<file path="config.mk">
export PLATFORM = ihp-sg13g2
export DESIGN_NAME = as_sdc_initiator
export DESIGN_NICKNAME = d
export VERILOG_FILES = /design/src/rtl/as_sdc_initiator.sv
export SDC_FILE = /design/constraint.sdc
export NUM_CORES = 1
export LEC_CHECK = 0
export BUFFER_PORTS_ARGS = -buffer_cell sg13g2_buf_4
export CAP_MARGIN = 20
export CELL_PAD_IN_SITES_DETAIL_PLACEMENT = 1
export CELL_PAD_IN_SITES_GLOBAL_PLACEMENT = 1
export CORE_MARGIN = 17
export CORE_UTILIZATION = 55
export CTS_BUF_LIST = sg13g2_buf_2 sg13g2_buf_4 sg13g2_buf_8
export DETAILED_ROUTE_END_ITERATION = 8
export GPL_TIMING_DRIVEN = 0
export MAX_ROUTING_LAYER = Metal4
export PLACE_DENSITY_LB_ADDON = 0.05
export SYNTH_ARGS = -nofsm -noshare
export SYNTH_HDL_FRONTEND = slang
export SYNTH_SLANG_ARGS = --single-unit
</file>
<file path="constraint.sdc">
create_clock -name clk -period 2.25 [get_ports clk]
set_clock_uncertainty 0.15 [all_clocks]
set_input_delay 0 -clock clk [delete_from_list [all_inputs] [get_ports clk]]
set_output_delay 0 -clock clk [all_outputs]
set_load 0.05 [all_outputs]
</file>
<file path="src/rtl/as_sdc_initiator.sv">
// ---------------------------------------------------------------------------
// as_sdc_initiator
//
// Drives the autonomous-system side of the shutdown-circuit (SDC) closing
// interface. It produces a level watchdog-OK signal from the AS heartbeat.
// It issues one fixed-width close pulse per close request. It then watches
// the SDC ready and relay feedback and latches a fault when the SDC fails
// to close, or fails to stay closed.
//
// State table:
//   state      | enc | meaning
//   IDLE       |  0  | SDC open, waiting for a fresh close request
//   WAIT_READY |  1  | close requested, waiting for SDC ready and watchdog OK
//   PULSE      |  2  | as_close_sdc driven high for CLOSE_PULSE cycles
//   CONFIRM    |  3  | pulse done, waiting for relay feedback (bounded)
//   CLOSED     |  4  | SDC closed and being supervised
//   FAULT      |  5  | sticky fault, waiting for an accepted fault_clear
//
// Ports:
//   clk           in   system clock
//   rst_n         in   asynchronous active-low reset
//   heartbeat     in   AS alive signal, rising edge = alive (async)
//   close_req     in   level close request from the AS supervisor (async)
//   open_req      in   level open request, wins over close_req (async)
//   sdc_is_ready  in   SDC logic ready (async)
//   sdc_relay_fb  in   SDC relay drive feedback (async)
//   fault_clear   in   single-cycle pulse that clears a latched fault (async)
//   watchdog      out  1 = AS alive (heartbeat edges arriving in time)
//   as_close_sdc  out  registered close pulse to the SDC latch logic
//   sdc_closed    out  1 while in CLOSED
//   fault         out  sticky fault flag (1 while in FAULT)
//   state         out  encoded FSM state for telemetry
// ---------------------------------------------------------------------------
module as_sdc_initiator #(
    parameter int HB_TIMEOUT    = 50000,
    parameter int CLOSE_PULSE   = 1000,
    parameter int READY_TIMEOUT = 100000,
    parameter int CNT_W         = 17
) (
    input  logic       clk,
    input  logic       rst_n,
    input  logic       heartbeat,
    input  logic       close_req,
    input  logic       open_req,
    input  logic       sdc_is_ready,
    input  logic       sdc_relay_fb,
    input  logic       fault_clear,
    output logic       watchdog,
    output logic       as_close_sdc,
    output logic       sdc_closed,
    output logic       fault,
    output logic [2:0] state
);

    localparam logic [CNT_W-1:0] HB_MAX    = CNT_W'(HB_TIMEOUT);
    localparam logic [CNT_W-1:0] PULSE_LEN = CNT_W'(CLOSE_PULSE);
    localparam logic [CNT_W-1:0] READY_LEN = CNT_W'(READY_TIMEOUT);
    localparam logic [CNT_W-1:0] CNT_ONE   = CNT_W'(1);
    localparam logic [CNT_W-1:0] CNT_ZERO  = '0;

    typedef enum logic [2:0] {
        IDLE       = 3'd0,
        WAIT_READY = 3'd1,
        PULSE      = 3'd2,
        CONFIRM    = 3'd3,
        CLOSED     = 3'd4,
        FAULT      = 3'd5
    } state_t;

    // -----------------------------------------------------------------------
    // Input synchronizers (two flops, all async inputs)
    // -----------------------------------------------------------------------
    logic [5:0] sync_a;
    logic [5:0] sync_b;
    logic       hb_s;
    logic       close_s;
    logic       open_s;
    logic       ready_s;
    logic       relay_s;
    logic       fclr_s;

    always_ff @(posedge clk or negedge rst_n) begin
        if (!rst_n) begin
            sync_a <= '0;
            sync_b <= '0;
        end else begin
            sync_a <= {heartbeat, close_req, open_req, sdc_is_ready,
                       sdc_relay_fb, fault_clear};
            sync_b <= sync_a;
        end
    end

    assign {hb_s, close_s, open_s, ready_s, relay_s, fclr_s} = sync_b;

    // -----------------------------------------------------------------------
    // Heartbeat watchdog
    // The counter saturates at HB_TIMEOUT; sitting at the limit is the trip
    // condition, and only a heartbeat edge pulls it back down. hb_seen keeps
    // watchdog low until the AS has shown at least one sign of life.
    // -----------------------------------------------------------------------
    logic             hb_d;
    logic             hb_edge;
    logic             hb_seen;
    logic [CNT_W-1:0] wd_cnt;
    logic             wd_trip;

    assign hb_edge = hb_s & ~hb_d;

    always_ff @(posedge clk or negedge rst_n) begin
        if (!rst_n) begin
            hb_d    <= 1'b0;
            hb_seen <= 1'b0;
            wd_cnt  <= '0;
        end else begin
            hb_d <= hb_s;
            if (hb_edge) begin
                hb_seen <= 1'b1;
                wd_cnt  <= '0;
            end else if (wd_cnt != HB_MAX) begin
                wd_cnt <= wd_cnt + CNT_ONE;
            end
        end
    end

    assign wd_trip  = (wd_cnt == HB_MAX);
    assign watchdog = hb_seen & ~wd_trip;

    // -----------------------------------------------------------------------
    // FSM
    // -----------------------------------------------------------------------
    state_t           state_q;
    state_t           state_d;
    logic [CNT_W-1:0] pulse_cnt;
    logic [CNT_W-1:0] rdy_cnt;
    logic             close_armed;
    logic             enter_pulse;
    logic             acs_q;

    // Down-counter terminal counts: the transition fires on the last cycle
    // so the following state starts exactly CLOSE_PULSE / READY_TIMEOUT
    // cycles after PULSE entry.
    logic pulse_tc;
    logic rdy_tc;

    assign pulse_tc    = (pulse_cnt <= CNT_ONE);
    assign rdy_tc      = (rdy_cnt <= CNT_ONE);
    assign enter_pulse = (state_q == WAIT_READY) && (state_d == PULSE);

    // State register
    always_ff @(posedge clk or negedge rst_n) begin
        if (!rst_n) begin
            state_q <= IDLE;
        end else begin
            state_q <= state_d;
        end
    end

    // Next-state logic
    always_comb begin
        state_d = state_q;
        case (state_q)
            IDLE: begin
                if (close_armed && close_s && !open_s && !fault) begin
                    state_d = WAIT_READY;
                end
            end
            WAIT_READY: begin
                if (open_s || !close_s) begin
                    state_d = IDLE;
                end else if (ready_s && watchdog) begin
                    state_d = PULSE;
                end
            end
            PULSE: begin
                if (open_s) begin
                    state_d = IDLE;
                end else if (!watchdog) begin
                    state_d = FAULT;
                end else if (pulse_tc) begin
                    state_d = CONFIRM;
                end
            end
            CONFIRM: begin
                if (open_s) begin
                    state_d = IDLE;
                end else if (!watchdog) begin
                    state_d = FAULT;
                end else if (relay_s) begin
                    state_d = CLOSED;
                end else if (rdy_tc) begin
                    state_d = FAULT;
                end
            end
            CLOSED: begin
                // An intentional open wins over the supervision checks,
                // because opening naturally drops the relay feedback.
                if (open_s) begin
                    state_d = IDLE;
                end else if (!relay_s || !ready_s || !watchdog) begin
                    state_d = FAULT;
                end
            end
            FAULT: begin
                if (fclr_s && watchdog && !close_s) begin
                    state_d = IDLE;
                end
            end
            default: begin
                state_d = IDLE;
            end
        endcase
    end

    // Output logic
    always_comb begin
        fault        = 1'b0;
        sdc_closed   = 1'b0;
        as_close_sdc = acs_q;
        state        = state_q;
        case (state_q)
            CLOSED:  sdc_closed = 1'b1;
            FAULT:   fault      = 1'b1;
            default: ;
        endcase
    end

    // The close pulse is a flop that tracks the next state. It rises and
    // falls on the same edges as state_q enters and leaves PULSE.
    always_ff @(posedge clk or negedge rst_n) begin
        if (!rst_n) begin
            acs_q <= 1'b0;
        end else begin
            acs_q <= (state_d == PULSE);
        end
    end

    // One close attempt per request: the arm flag is cleared whenever the
    // FSM is away from IDLE. Only a low close_req observed while back in
    // IDLE re-arms it. The synchronizers reset low, which arms the flag
    // right after reset.
    always_ff @(posedge clk or negedge rst_n) begin
        if (!rst_n) begin
            close_armed <= 1'b0;
        end else if (state_q != IDLE) begin
            close_armed <= 1'b0;
        end else if (!close_s) begin
            close_armed <= 1'b1;
        end
    end

    // Pulse and ready timers both load on PULSE entry and count down,
    // saturating at zero.
    always_ff @(posedge clk or negedge rst_n) begin
        if (!rst_n) begin
            pulse_cnt <= '0;
            rdy_cnt   <= '0;
        end else begin
            if (enter_pulse) begin
                pulse_cnt <= PULSE_LEN;
            end else if (state_q == PULSE && pulse_cnt != CNT_ZERO) begin
                pulse_cnt <= pulse_cnt - CNT_ONE;
            end else if (state_q != PULSE) begin
                pulse_cnt <= '0;
            end

            if (enter_pulse) begin
                rdy_cnt <= READY_LEN;
            end else if ((state_q == PULSE || state_q == CONFIRM) &&
                         rdy_cnt != CNT_ZERO) begin
                rdy_cnt <= rdy_cnt - CNT_ONE;
            end else if (state_q != PULSE && state_q != CONFIRM) begin
                rdy_cnt <= '0;
            end
        end
    end

endmodule

</file>
==> key figures, run 1 <==
Place
  – Cell Area, Placed: 6430 µm²
  – Worst slack, placed: 666 ps
  – Port Buffers: 14
  – Placed Cells: 376
  – RePlAce Congestion: 0.562
  – DP Wirelength: 7.68 mm

Floorplan
  – Die area: 19400 µm²
  – Core Area: 10700 µm²
  – Die Width: 139 µm
  – Die Span Y: 139 µm
  – TAP cells: 0
  – Starting Density: 0.571
  – Io pins: 15
  – Row cnt: 27

Synth
  – Post-Synthesis Cells: 344
  – Syn Nets: 352
  – Largest family of logic cells by synthesized area: simple AND/OR/NAND/NOR gates
  – Sequential area share after synthesis: 0.563
  – Fraction of synthesized cell area in xor and xnor cells: 0.0548
  – Proportion of synthesized area in mux cells: 0.0119
  – YS warnings: 1
  – Compound-Gate Fraction of Synth Area: 0.0953
  – Post-Syn Area: 6090 µm²
  – Area fraction in and, or, nand and nor cells after synthesis: 0.248
  – Synth cell types: 34
  – Post-synthesis register bit count: 70
  – Avg Inst Size Synth: 17.7 µm²

Global route
  – Total grt overflow: 0
  – Metal2 Use GR: 0.250
  – Total GRT Usage: 0.124
  – Metal3 usage: 0.120
  – Largest net degree at the start of global routing: 17
  – Vias in the first global route: 2953
  – Global routing's busiest layer: Metal2
  – Initial antenna violation count: 0
  – Metal4 Usage GRT: 0.00529
  – First-pass GRT wire length: 19.4 mm

STA
  – RSZ-0062 raised after global routing: false
  – Fmax achieved: 0.580 GHz
  – PnR worst setup slack: 527 ps
  – Worst-margin pin slew: 353 ps
  – Final setup violation count: 0
  – Setup tns final: 0 ps
  – Period minus WS final: 1720 ps
  – Hold Vio Cnt, Final: 0
  – Worst slew margin: 0.859
  – Max-slew violation count: 0
  – Max-fanout violation count: 1
  – Final worst-path cycle share: 0.766

Finish
  – Fraction of layout cells with a size suffix above 1: 0.123
  – Layout area overhead: 16.3%
  – Cell area after layout: 7090 µm²
  – Layout Nets: 416
  – Most frequent cells in the layout: dfrbpq_1, nor2_1, inv_1
  – ANT cells: 0
  – Finished Layout Cells: 416
  – Most common cell after layout, fill and taps aside: dfrbpq_1

Routing
  – Drt via density: 6.65
  – Antenna Violating Nets Remaining: 0
  – Metal3 wire len: 4.51 mm
  – Metal4 wire len: 649 µm
  – WL Metal2: 6.60 mm
  – First-pass detailed-route iteration total: 4
  – DRC: 0
  – Initial DRC count: 169
  – Via count: 2767
  – Wire per inst: 28.3 µm
  – Final WL: 11.8 mm

Job
  – Max cap viols: 0

Power and ir drop
  – Leakage Power: 0.227 µW
  – P per Cell Area: 426 nW/µm²
  – Max VDD drop: 3.31 mV

Clock network
  – Num Clock Sinks: 70
  – Worst-Skew Late Latency: 330 ps
  – Htree depth: 4
  – Worst-path clk slew: 30 ps
  – Max Buffers Root-to-Sink: 2
  – Clock tree from TritonCTS: built
  – Post-CTS Setup Inserts: 0
  – Root buf cell: buf_4
  – CTS Buf Count: 17

Critical path
  – Max FO, Critical Path: 8
  – Crit path launch type: register
  – Arrival @ worst endpoint: 1780 ps
  – Nature of the critical path endpoint: register
  – CP required: 2300 ps
  – Crit path kind: register to register

Worst hold path
  – Worst hold path type: register to register

Run status
  – Status: finished with violations
  – Failing checks: fanout limit
## registers in the layout, indices dropped and copies added, names as in the netlist
signal and flops:
pulse_cnt 17, rdy_cnt 17, wd_cnt 17, sync_a 6, sync_b 6, state 3, as_close_sdc 1, close_armed 1
hb_d 1, hb_seen 1
## final timing paths
kind / end / start / slack [ps] / depth (start not counted)
worst min-delay path: sync_b[0]$_DFF_PN0_ / sync_a[0]$_DFF_PN0_ / 40 / 0
worst max register to register: pulse_cnt[9]$_DFFE_PN0P_ / wd_cnt[9]$_DFFE_PN0P_ / 530 / 7
worst min register to register: sync_b[0]$_DFF_PN0_ / sync_a[0]$_DFF_PN0_ / 40 / 0
worst max-delay path: pulse_cnt[9]$_DFFE_PN0P_ / wd_cnt[9]$_DFFE_PN0P_ / 530 / 7
max in group asynchronous: sync_b[1]$_DFF_PN0_ / rst_n / 930 / 6
min in group asynchronous: wd_cnt[1]$_DFFE_PN0P_ / rst_n / 220 / 3
## cells by family (layout without fill, tap and decap cells)
group                     count (synthesis)  after routing
and+or+nand+nor                         160            160
DFF                                      70             70
AOI/OAI and AO/OA                        60             60
buffers and inverters                    27             99
xor gates and xnor gates                 23             23
muxes                                     4              4
## report_power, final
group,internal [µW],switching [µW]
Sequential,1750,40.2
Clock,549,365
Combinational,141,174
## cell type report
type | instances | area (µm²)
Buffer | 8 | 63.5
Clock buffer | 17 | 392
Clock inverter | 10 | 54.4
Fill cell | 650 | 3590
Inverter | 19 | 103
Multi-Input combinational cell | 247 | 2500
Sequential cell | 70 | 3430
Timing Repair Buffer | 45 | 546
## layer usage
| metal | vias up | part of all wire |
|---|---|---|
| Metal5 | - | 0 |
| Metal2 | 1302 | 0.56 |
| Metal1 | 1378 | - |
| Metal3 | 87 | 0.38 |
| Metal4 | 0 | 0.055 |
## per-stage QoR
step	util	power (µW)	hold WS (ps)
finish	0.664	3020	44.3
CTS	0.664	3020	43.9
detailed placement	0.602	2100	-57.6
global route	0.664	3130	51.3
floorplan	-	2010	-118
global placement	0.590	2080	-58.2
## cells in the mapped netlist
library cell  count  share of area
dfrbpq_1         70           0.56
and2_1           10          0.015
nor2_1           38          0.045
nor2b_2           2         0.0042
buf_1             5         0.0060
nor3_1           21          0.031
nand2_1          24          0.029
a21oi_1          27          0.040
mux2_1            4          0.012
nand4_1           8          0.014
or3_2             1         0.0024
or3_1             2         0.0042
buf_2             3         0.0045
or4_1             3         0.0071
and3_1            2         0.0042
nor4_2            4          0.014
nand3b_1          3         0.0063
nor2b_1           7          0.010
a22oi_1           2         0.0036
nor3_2            2         0.0054
nand3_1           9          0.013
inv_1            19          0.017
nand2_2           2         0.0036
or2_2             3         0.0054
xnor2_1          15          0.036
and4_1            2         0.0048
o21ai_1          23          0.034
xor2_1            8          0.019
or2_1             1         0.0015
a21oi_2           2         0.0048
nor2_2            1         0.0018
a21o_1            6          0.013
nand2b_1          6         0.0089
nor4_1            9          0.016
## worst max-delay path, stage by stage, from the launching register on
cell      delay [ps]
dfrbpq_1         220
nand2_2          140
nor4_1           280
a21oi_1          260
nand3_1          130
buf_2            120
buf_1            190
a21oi_1          110
## what timing repair did
item,4_1_cts,5_1_grt
hold endpoints to repair,10,0
hold buffers,13,0
resized for setup,0,0
No activity file was read; power rests on OpenSTA's default activity.
==> inputs of run 2 (changes only) <==
--- a/config.mk
+++ b/config.mk
@@ -10,7 +10,7 @@
 export CELL_PAD_IN_SITES_DETAIL_PLACEMENT = 1
 export CELL_PAD_IN_SITES_GLOBAL_PLACEMENT = 1
 export CORE_MARGIN = 17
-export CORE_UTILIZATION = 55
+export CORE_UTILIZATION = 51
 export CTS_BUF_LIST = sg13g2_buf_2 sg13g2_buf_4 sg13g2_buf_8
 export DETAILED_ROUTE_END_ITERATION = 8
 export GPL_TIMING_DRIVEN = 0
==> constraint.sdc (replaced) <==
create_clock -name clk -period 1.7 [get_ports clk]
set_clock_uncertainty 0.15 [all_clocks]
set_input_delay 0 -clock clk [delete_from_list [all_inputs] [get_ports clk]]
set_output_delay 0 -clock clk [all_outputs]
set_load 0.05 [all_outputs]
==> key figures, run 2 (synthesis gave the netlist of run 1 again) <==
Run status
  – Status: finished with violations
  – Failing checks: fanout limit

STA
  – Final worst-path cycle share: 0.908 (+0.142)
  – Max-fanout violation count: 1 (unchanged)
  – Period minus WS final: 1540 ps (-179 ps)
  – Fmax achieved: 0.648 GHz (+12%)
  – Final setup violation count: 0 (unchanged)
  – Worst-margin pin slew: 353 ps (-0.391 ps)
  – Max-slew violation count: 0 (unchanged)
  – Hold Vio Cnt, Final: 0 (unchanged)
  – RSZ-0062 raised after global routing: false
  – Setup tns final: 0 ps (unchanged)
  – Worst slew margin: 0.859 (about the same)

Floorplan
  – Io pins: 15 (unchanged)
  – Core Area: 11500 µm² (+8.0%)
  – TAP cells: 0 (unchanged)
  – Die Width: 143 µm (+2.9%)
  – Starting Density: 0.528 (-0.0422)
  – Die area: 20500 µm² (+5.9%)
  – Row cnt: 28 (+3.7%)
  – Die Span Y: 143 µm (+2.9%)

Clock network
  – Worst-Skew Late Latency: 340 ps (about the same)
  – Max Buffers Root-to-Sink: 2 (unchanged)
  – Worst-path clk slew: 30 ps (about the same)
  – CTS Buf Count: 17 (unchanged)
  – Root buf cell: buf_4
  – Num Clock Sinks: 70 (unchanged)
  – Clock tree from TritonCTS: built
  – Htree depth: 4 (unchanged)

Place
  – Cell Area, Placed: 6430 µm² (unchanged)
  – Port Buffers: 14 (unchanged)
  – Placed Cells: 376 (unchanged)
  – RePlAce Congestion: 0.565 (+0.59%)
  – DP Wirelength: 7.38 mm (-3.9%)

Critical path
  – Crit path kind: register to register
  – Crit path launch type: register
  – Slowest stage delay, CP: 220 ps (-60 ps)
  – Critical path buffer and inverter count: 2 (unchanged)
  – Flop-to-flop setup slack: 160 ps (-370 ps)
  – Slowest cell on crit path: and4_1
  – Top delay family on crit path: simple AND/OR/NAND/NOR gates
  – Nature of the critical path endpoint: register
  – CP required: 1760 ps (-540 ps)
  – Reg2reg start: wd_cnt[2]$_DFFE_PN0P_
  – Arrival @ worst endpoint: 1600 ps (-180 ps)
  – Crit path from: wd_cnt[2]$_DFFE_PN0P_
  – Max FO, Critical Path: 8 (unchanged)
  – Crit path cell chain: nor4_1 > and4_1 > a21oi_1 > nand3_1 > buf_2 > buf_2 > a21oi_1

Finish
  – Most frequent cells in the layout: dfrbpq_1, nor2_1, inv_1
  – Cell area after layout: 7090 µm² (about the same)
  – Fraction of layout cells with a size suffix above 1: 0.125 (+0.00240)
  – Most common cell after layout, fill and taps aside: dfrbpq_1
  – Finished Layout Cells: 416 (unchanged)
  – ANT cells: 0 (unchanged)
  – Layout Nets: 416 (unchanged)
  – Top flop regs: pulse_cnt: 17 flops, rdy_cnt: 17 flops, wd_cnt: 17 flops
  – Layout area overhead: 16.3% (about the same)

Routing
  – First-pass detailed-route iteration total: 4 (unchanged)
  – Drt via density: 6.30 (-5.3%)
  – Initial DRC count: 158 (-6.5%)
  – DRC: 0 (unchanged)
  – Final WL: 10.9 mm (-7.0%)
  – Wire per inst: 26.3 µm (-7.0%)
  – Antenna Violating Nets Remaining: 0 (unchanged)
  – Via count: 2621 (-5.3%)

Global route
  – Largest net degree at the start of global routing: 17 (unchanged)
  – Total GRT Usage: 0.111 (-0.0137)
  – Total grt overflow: 0 (unchanged)
  – Initial antenna violation count: 0 (unchanged)
  – First-pass GRT wire length: 18.1 mm (-6.7%)
  – Vias in the first global route: 2841 (-3.8%)

Power and ir drop
  – Max VDD drop: 3.86 mV (+17%)
  – Leakage Power: 0.283 µW (+25%)
  – P per Cell Area: 562 nW/µm² (+32%)
  – Final Power: 3980 µW (+32%)

Worst hold path
  – Worst hold path type: register to register
  – Hold Crit Start: sync_a[2]$_DFF_PN0_

Job
  – Max cap viols: 0 (unchanged)
==> run 2: cell count changes in the layout (fill, tap and decap cells not counted) <==
| cell | previous run | this run |
|---|---|---|
| buf_1 | 23 | 22 |
| buf_2 | 3 | 4 |
==> run 2: per-layer routing <==
metal   wire length [µm]  share of wire  track usage  vias up
Metal5                 0              0            -        -
Metal4                76         0.0070            0        0
Metal3              4560           0.42        0.120       16
Metal2              6290           0.58        0.209     1229
Metal1                 -              -            -     1376
==> run 2: power breakdown <==
part	total (µW)	switching, µW	internal (µW)
Clock	1200	475	727
Combinational	411	224	187
Sequential	2370	50.9	2320
Total	3980	750	3230
==> run 2: path summary, 6_finish.rpt <==
| path | endpoint | depth (start not counted) |
|---|---|---|
| worst max-delay path | pulse_cnt[8]$_DFFE_PN0P_ | 7 |
| worst min-delay path | sync_b[2]$_DFF_PN0_ | 0 |
| worst max register to register | pulse_cnt[8]$_DFFE_PN0P_ | 7 |
| worst min register to register | sync_b[2]$_DFF_PN0_ | 0 |
| max in group asynchronous | sync_b[4]$_DFF_PN0_ | 5 |
| min in group asynchronous | pulse_cnt[1]$_DFFE_PN0P_ | 3 |
==> run 2: worst reg2reg max path, stage by stage, from the launching register on <==
cell      delay [ps]
dfrbpq_1         210
nor4_1           210
and4_1           220
a21oi_1          160
nand3_1          130
buf_2            120
buf_2            140
a21oi_1           80
==> run 2: stage by stage <==
step / hold WS, ps / worst slack, ps / util
after floorplan: -118 / 246 / -
after global placement: -58.3 / 203 / 0.546
after detailed placement: -57.8 / 78.3 / 0.557
after CTS: 44.8 / 68.9 / 0.615
after global routing: 54.6 / 22.3 / 0.615
final: 47.8 / 156 / 0.615
==> run 2: timing repair <==
action,CTS,global route
resized for setup,0,1
endpoints found under the hold margin,11,0
setup endpoints to repair,0,8
setup buffers,0,0
hold buffers,13,0
==> run 2: layout make-up <==
cell class	count	area, µm²
clock buffers	17	392
inverters	19	103
fillers	707	4440
plain buffers	8	63.5
flip-flops and latches	70	3430
multi-input cells	247	2500
repair buffers	45	548
clock inverters	10	54.4
==> inputs of run 3 (changes only) <==
==> constraint.sdc (replaced) <==
create_clock -name clk -period 1.7 [get_ports clk]
set_clock_uncertainty 0.15 [all_clocks]
set_input_delay 0 -clock clk [delete_from_list [all_inputs] [get_ports clk]]
set_output_delay 0 -clock clk [all_outputs]
set_load 0.1 [all_outputs]
==> key figures, run 3 (synthesis gave the netlist of run 1 again) <==
Clock network
  – Htree depth: 4 (unchanged)
  – Root buf cell: buf_4
  – Worst-Skew Late Latency: 340 ps (about the same)
  – Worst-path clk slew: 30 ps (about the same)
  – # resized after CTS: 0 (unchanged)
  – Max Buffers Root-to-Sink: 2 (unchanged)
  – CTS Buf Count: 17 (unchanged)
  – Num Clock Sinks: 70 (unchanged)
  – Clock tree from TritonCTS: built

STA
  – RSZ-0062 raised after global routing: false
  – Worst slew margin: 0.852 (-0.00746)
  – Final worst-path cycle share: 0.905 (-0.00257)
  – Fmax achieved: 0.650 GHz (+0.28%)
  – Worst-margin pin slew: 372 ps (+18.7 ps)
  – Max-slew violation count: 0 (unchanged)
  – Setup tns final: 0 ps (unchanged)
  – Final setup violation count: 0 (unchanged)
  – Hold Vio Cnt, Final: 1 (+1)
  – Worst hold margin: -6.31 ps (-54.2 ps)
  – Max-fanout violation count: 1 (unchanged)
  – Period minus WS final: 1540 ps (-4.38 ps)

Finish
  – Most common cell after layout, fill and taps aside: dfrbpq_1
  – Filler cells: 705 (-0.28%)
  – Layout Nets: 419 (+0.72%)
  – Layout area overhead: 16.6%
  – Fraction of layout cells with a size suffix above 1: 0.126 (+0.00149)
  – Top flop regs: pulse_cnt: 17 flops, rdy_cnt: 17 flops, wd_cnt: 17 flops
  – ANT cells: 0 (unchanged)
  – Most frequent cells in the layout: dfrbpq_1, nor2_1, inv_1

Critical path
  – Max FO, Critical Path: 8 (unchanged)
  – Critical path buffer and inverter count: 2 (unchanged)
  – Nature of the critical path endpoint: register
  – Slowest stage delay, CP: 260 ps (+40 ps)
  – CP required: 1750 ps (about the same)
  – Slowest cell on crit path: nor4_1
  – Crit path kind: register to register
  – Crit path cell chain: nand2_2 > nor4_1 > a21oi_2 > nand3_1 > buf_2 > buf_1 > a21oi_1
  – Arrival @ worst endpoint: 1590 ps (about the same)
  – Top delay family on crit path: simple AND/OR/NAND/NOR gates
  – Crit path launch type: register

Routing
  – DRC: 0 (unchanged)
  – Via count: 2677 (+2.1%)
  – Initial DRC count: 137 (-13%)
  – Drt via density: 6.39 (+1.4%)
  – Antenna Violating Nets Remaining: 0 (unchanged)
  – First-pass detailed-route iteration total: 4 (unchanged)
  – Wire per inst: 25.9 µm (-1.5%)
  – Final WL: 10.8 mm (-0.82%)

Global route
  – Initial antenna violation count: 0 (unchanged)
  – Total GRT Usage: 0.111 (+0.000897)
  – Largest net degree at the start of global routing: 17 (unchanged)
  – Total grt overflow: 0 (unchanged)
  – First-pass GRT wire length: 18.4 mm (+1.5%)
  – Vias in the first global route: 2853 (+0.42%)

Floorplan
  – Io pins: 15 (unchanged)
  – Die Width: 143 µm (unchanged)
  – Starting Density: 0.528 (unchanged)
  – TAP cells: 0 (unchanged)
  – Die area: 20500 µm² (unchanged)
  – Die Span Y: 143 µm (unchanged)
  – Row cnt: 28 (unchanged)
  – Core Area: 11500 µm² (unchanged)

Power and ir drop
  – Max VDD drop: 3.94 mV (+2.2%)
  – P per Cell Area: 561 nW/µm² (-0.17%)
  – Leakage Power: 0.282 µW (-0.52%)
  – Final Power: 3990 µW (about the same)

Run status
  – Status: finished with violations
  – Failing checks: hold timing, fanout limit

Job
  – Max cap viols: 0 (unchanged)

Worst hold path
  – Worst hold path type: input port to async pin

Place
  – DP Wirelength: 7.53 mm (+2.0%)
  – RePlAce Congestion: 0.560 (-0.83%)
  – Port Buffers: 14 (unchanged)
-- run 3: cell count changes in the layout (fill, tap and decap cells not counted) --
cell           delta
buf_1             +4
a21oi_1           -1
a21oi_2           +1
dlygate4sd3_1     -1
-- run 3: final cells by class --
class	instances	area, µm²	share of cell area
Sequential cell	70	3430	0.483
Multi-Input combinational cell	247	2500	0.352
Timing Repair Buffer	48	561	0.0789
Clock buffer	17	392	0.0551
Inverter	19	103	0.0146
Buffer	8	63.5	0.00894
Clock inverter	10	54.4	0.00766
-- run 3: power by group --
part	internal (µW)	switching [µW]
combinational	187	241
clock	726	462
sequential	2320	50.9
total	3230	753
-- run 3: final timing paths --
| path | from | to | slack [ps] | depth (start not counted) |
|---|---|---|---|---|
| worst max-delay path | wd_cnt[8]$_DFFE_PN0P_ | pulse_cnt[8]$_DFFE_PN0P_ | 160 | 7 |
| worst min-delay path | rst_n | wd_cnt[2]$_DFFE_PN0P_ | -6 | 3 |
| worst max register to register | wd_cnt[8]$_DFFE_PN0P_ | pulse_cnt[8]$_DFFE_PN0P_ | 160 | 7 |
| worst min register to register | sync_a[3]$_DFF_PN0_ | sync_b[3]$_DFF_PN0_ | 40 | 0 |
| max in group asynchronous | rst_n | hb_d$_DFF_PN0_ | 630 | 6 |
| min in group clk | sync_a[3]$_DFF_PN0_ | sync_b[3]$_DFF_PN0_ | 40 | 0 |
-- run 3: metrics by stage --
stage / cell area (µm²) / worst slack (ps) / utilization / cells
floorplan: 6100 / 18.6 / - / 344
global placement: 6300 / 205 / 0.547 / 358
detailed placement: 6440 / 143 / 0.559 / 377
CTS: 7080 / 132 / 0.614 / 416
global route: 7110 / 12.6 / 0.616 / 419
finish: 7110 / 161 / 0.616 / 419
-- run 3: metal layers --
layer | wire, µm | share of wire | GRT usage
Metal5 | 0 | 0 | -
Metal3 | 4310 | 0.40 | 0.113
Metal2 | 6350 | 0.59 | 0.221
Metal4 | 181 | 0.017 | 0
-- run 3: repair_timing --
item                       4_1_cts  5_1_grt
setup buffers                    0        3
setup endpoints to repair        0        6
hold endpoints to repair         6        0
hold buffers                    12        0
-- run 3: worst min-delay path: cells and delay by family --
kind	cells	cell delay, ps
buffers and inverters	3	350
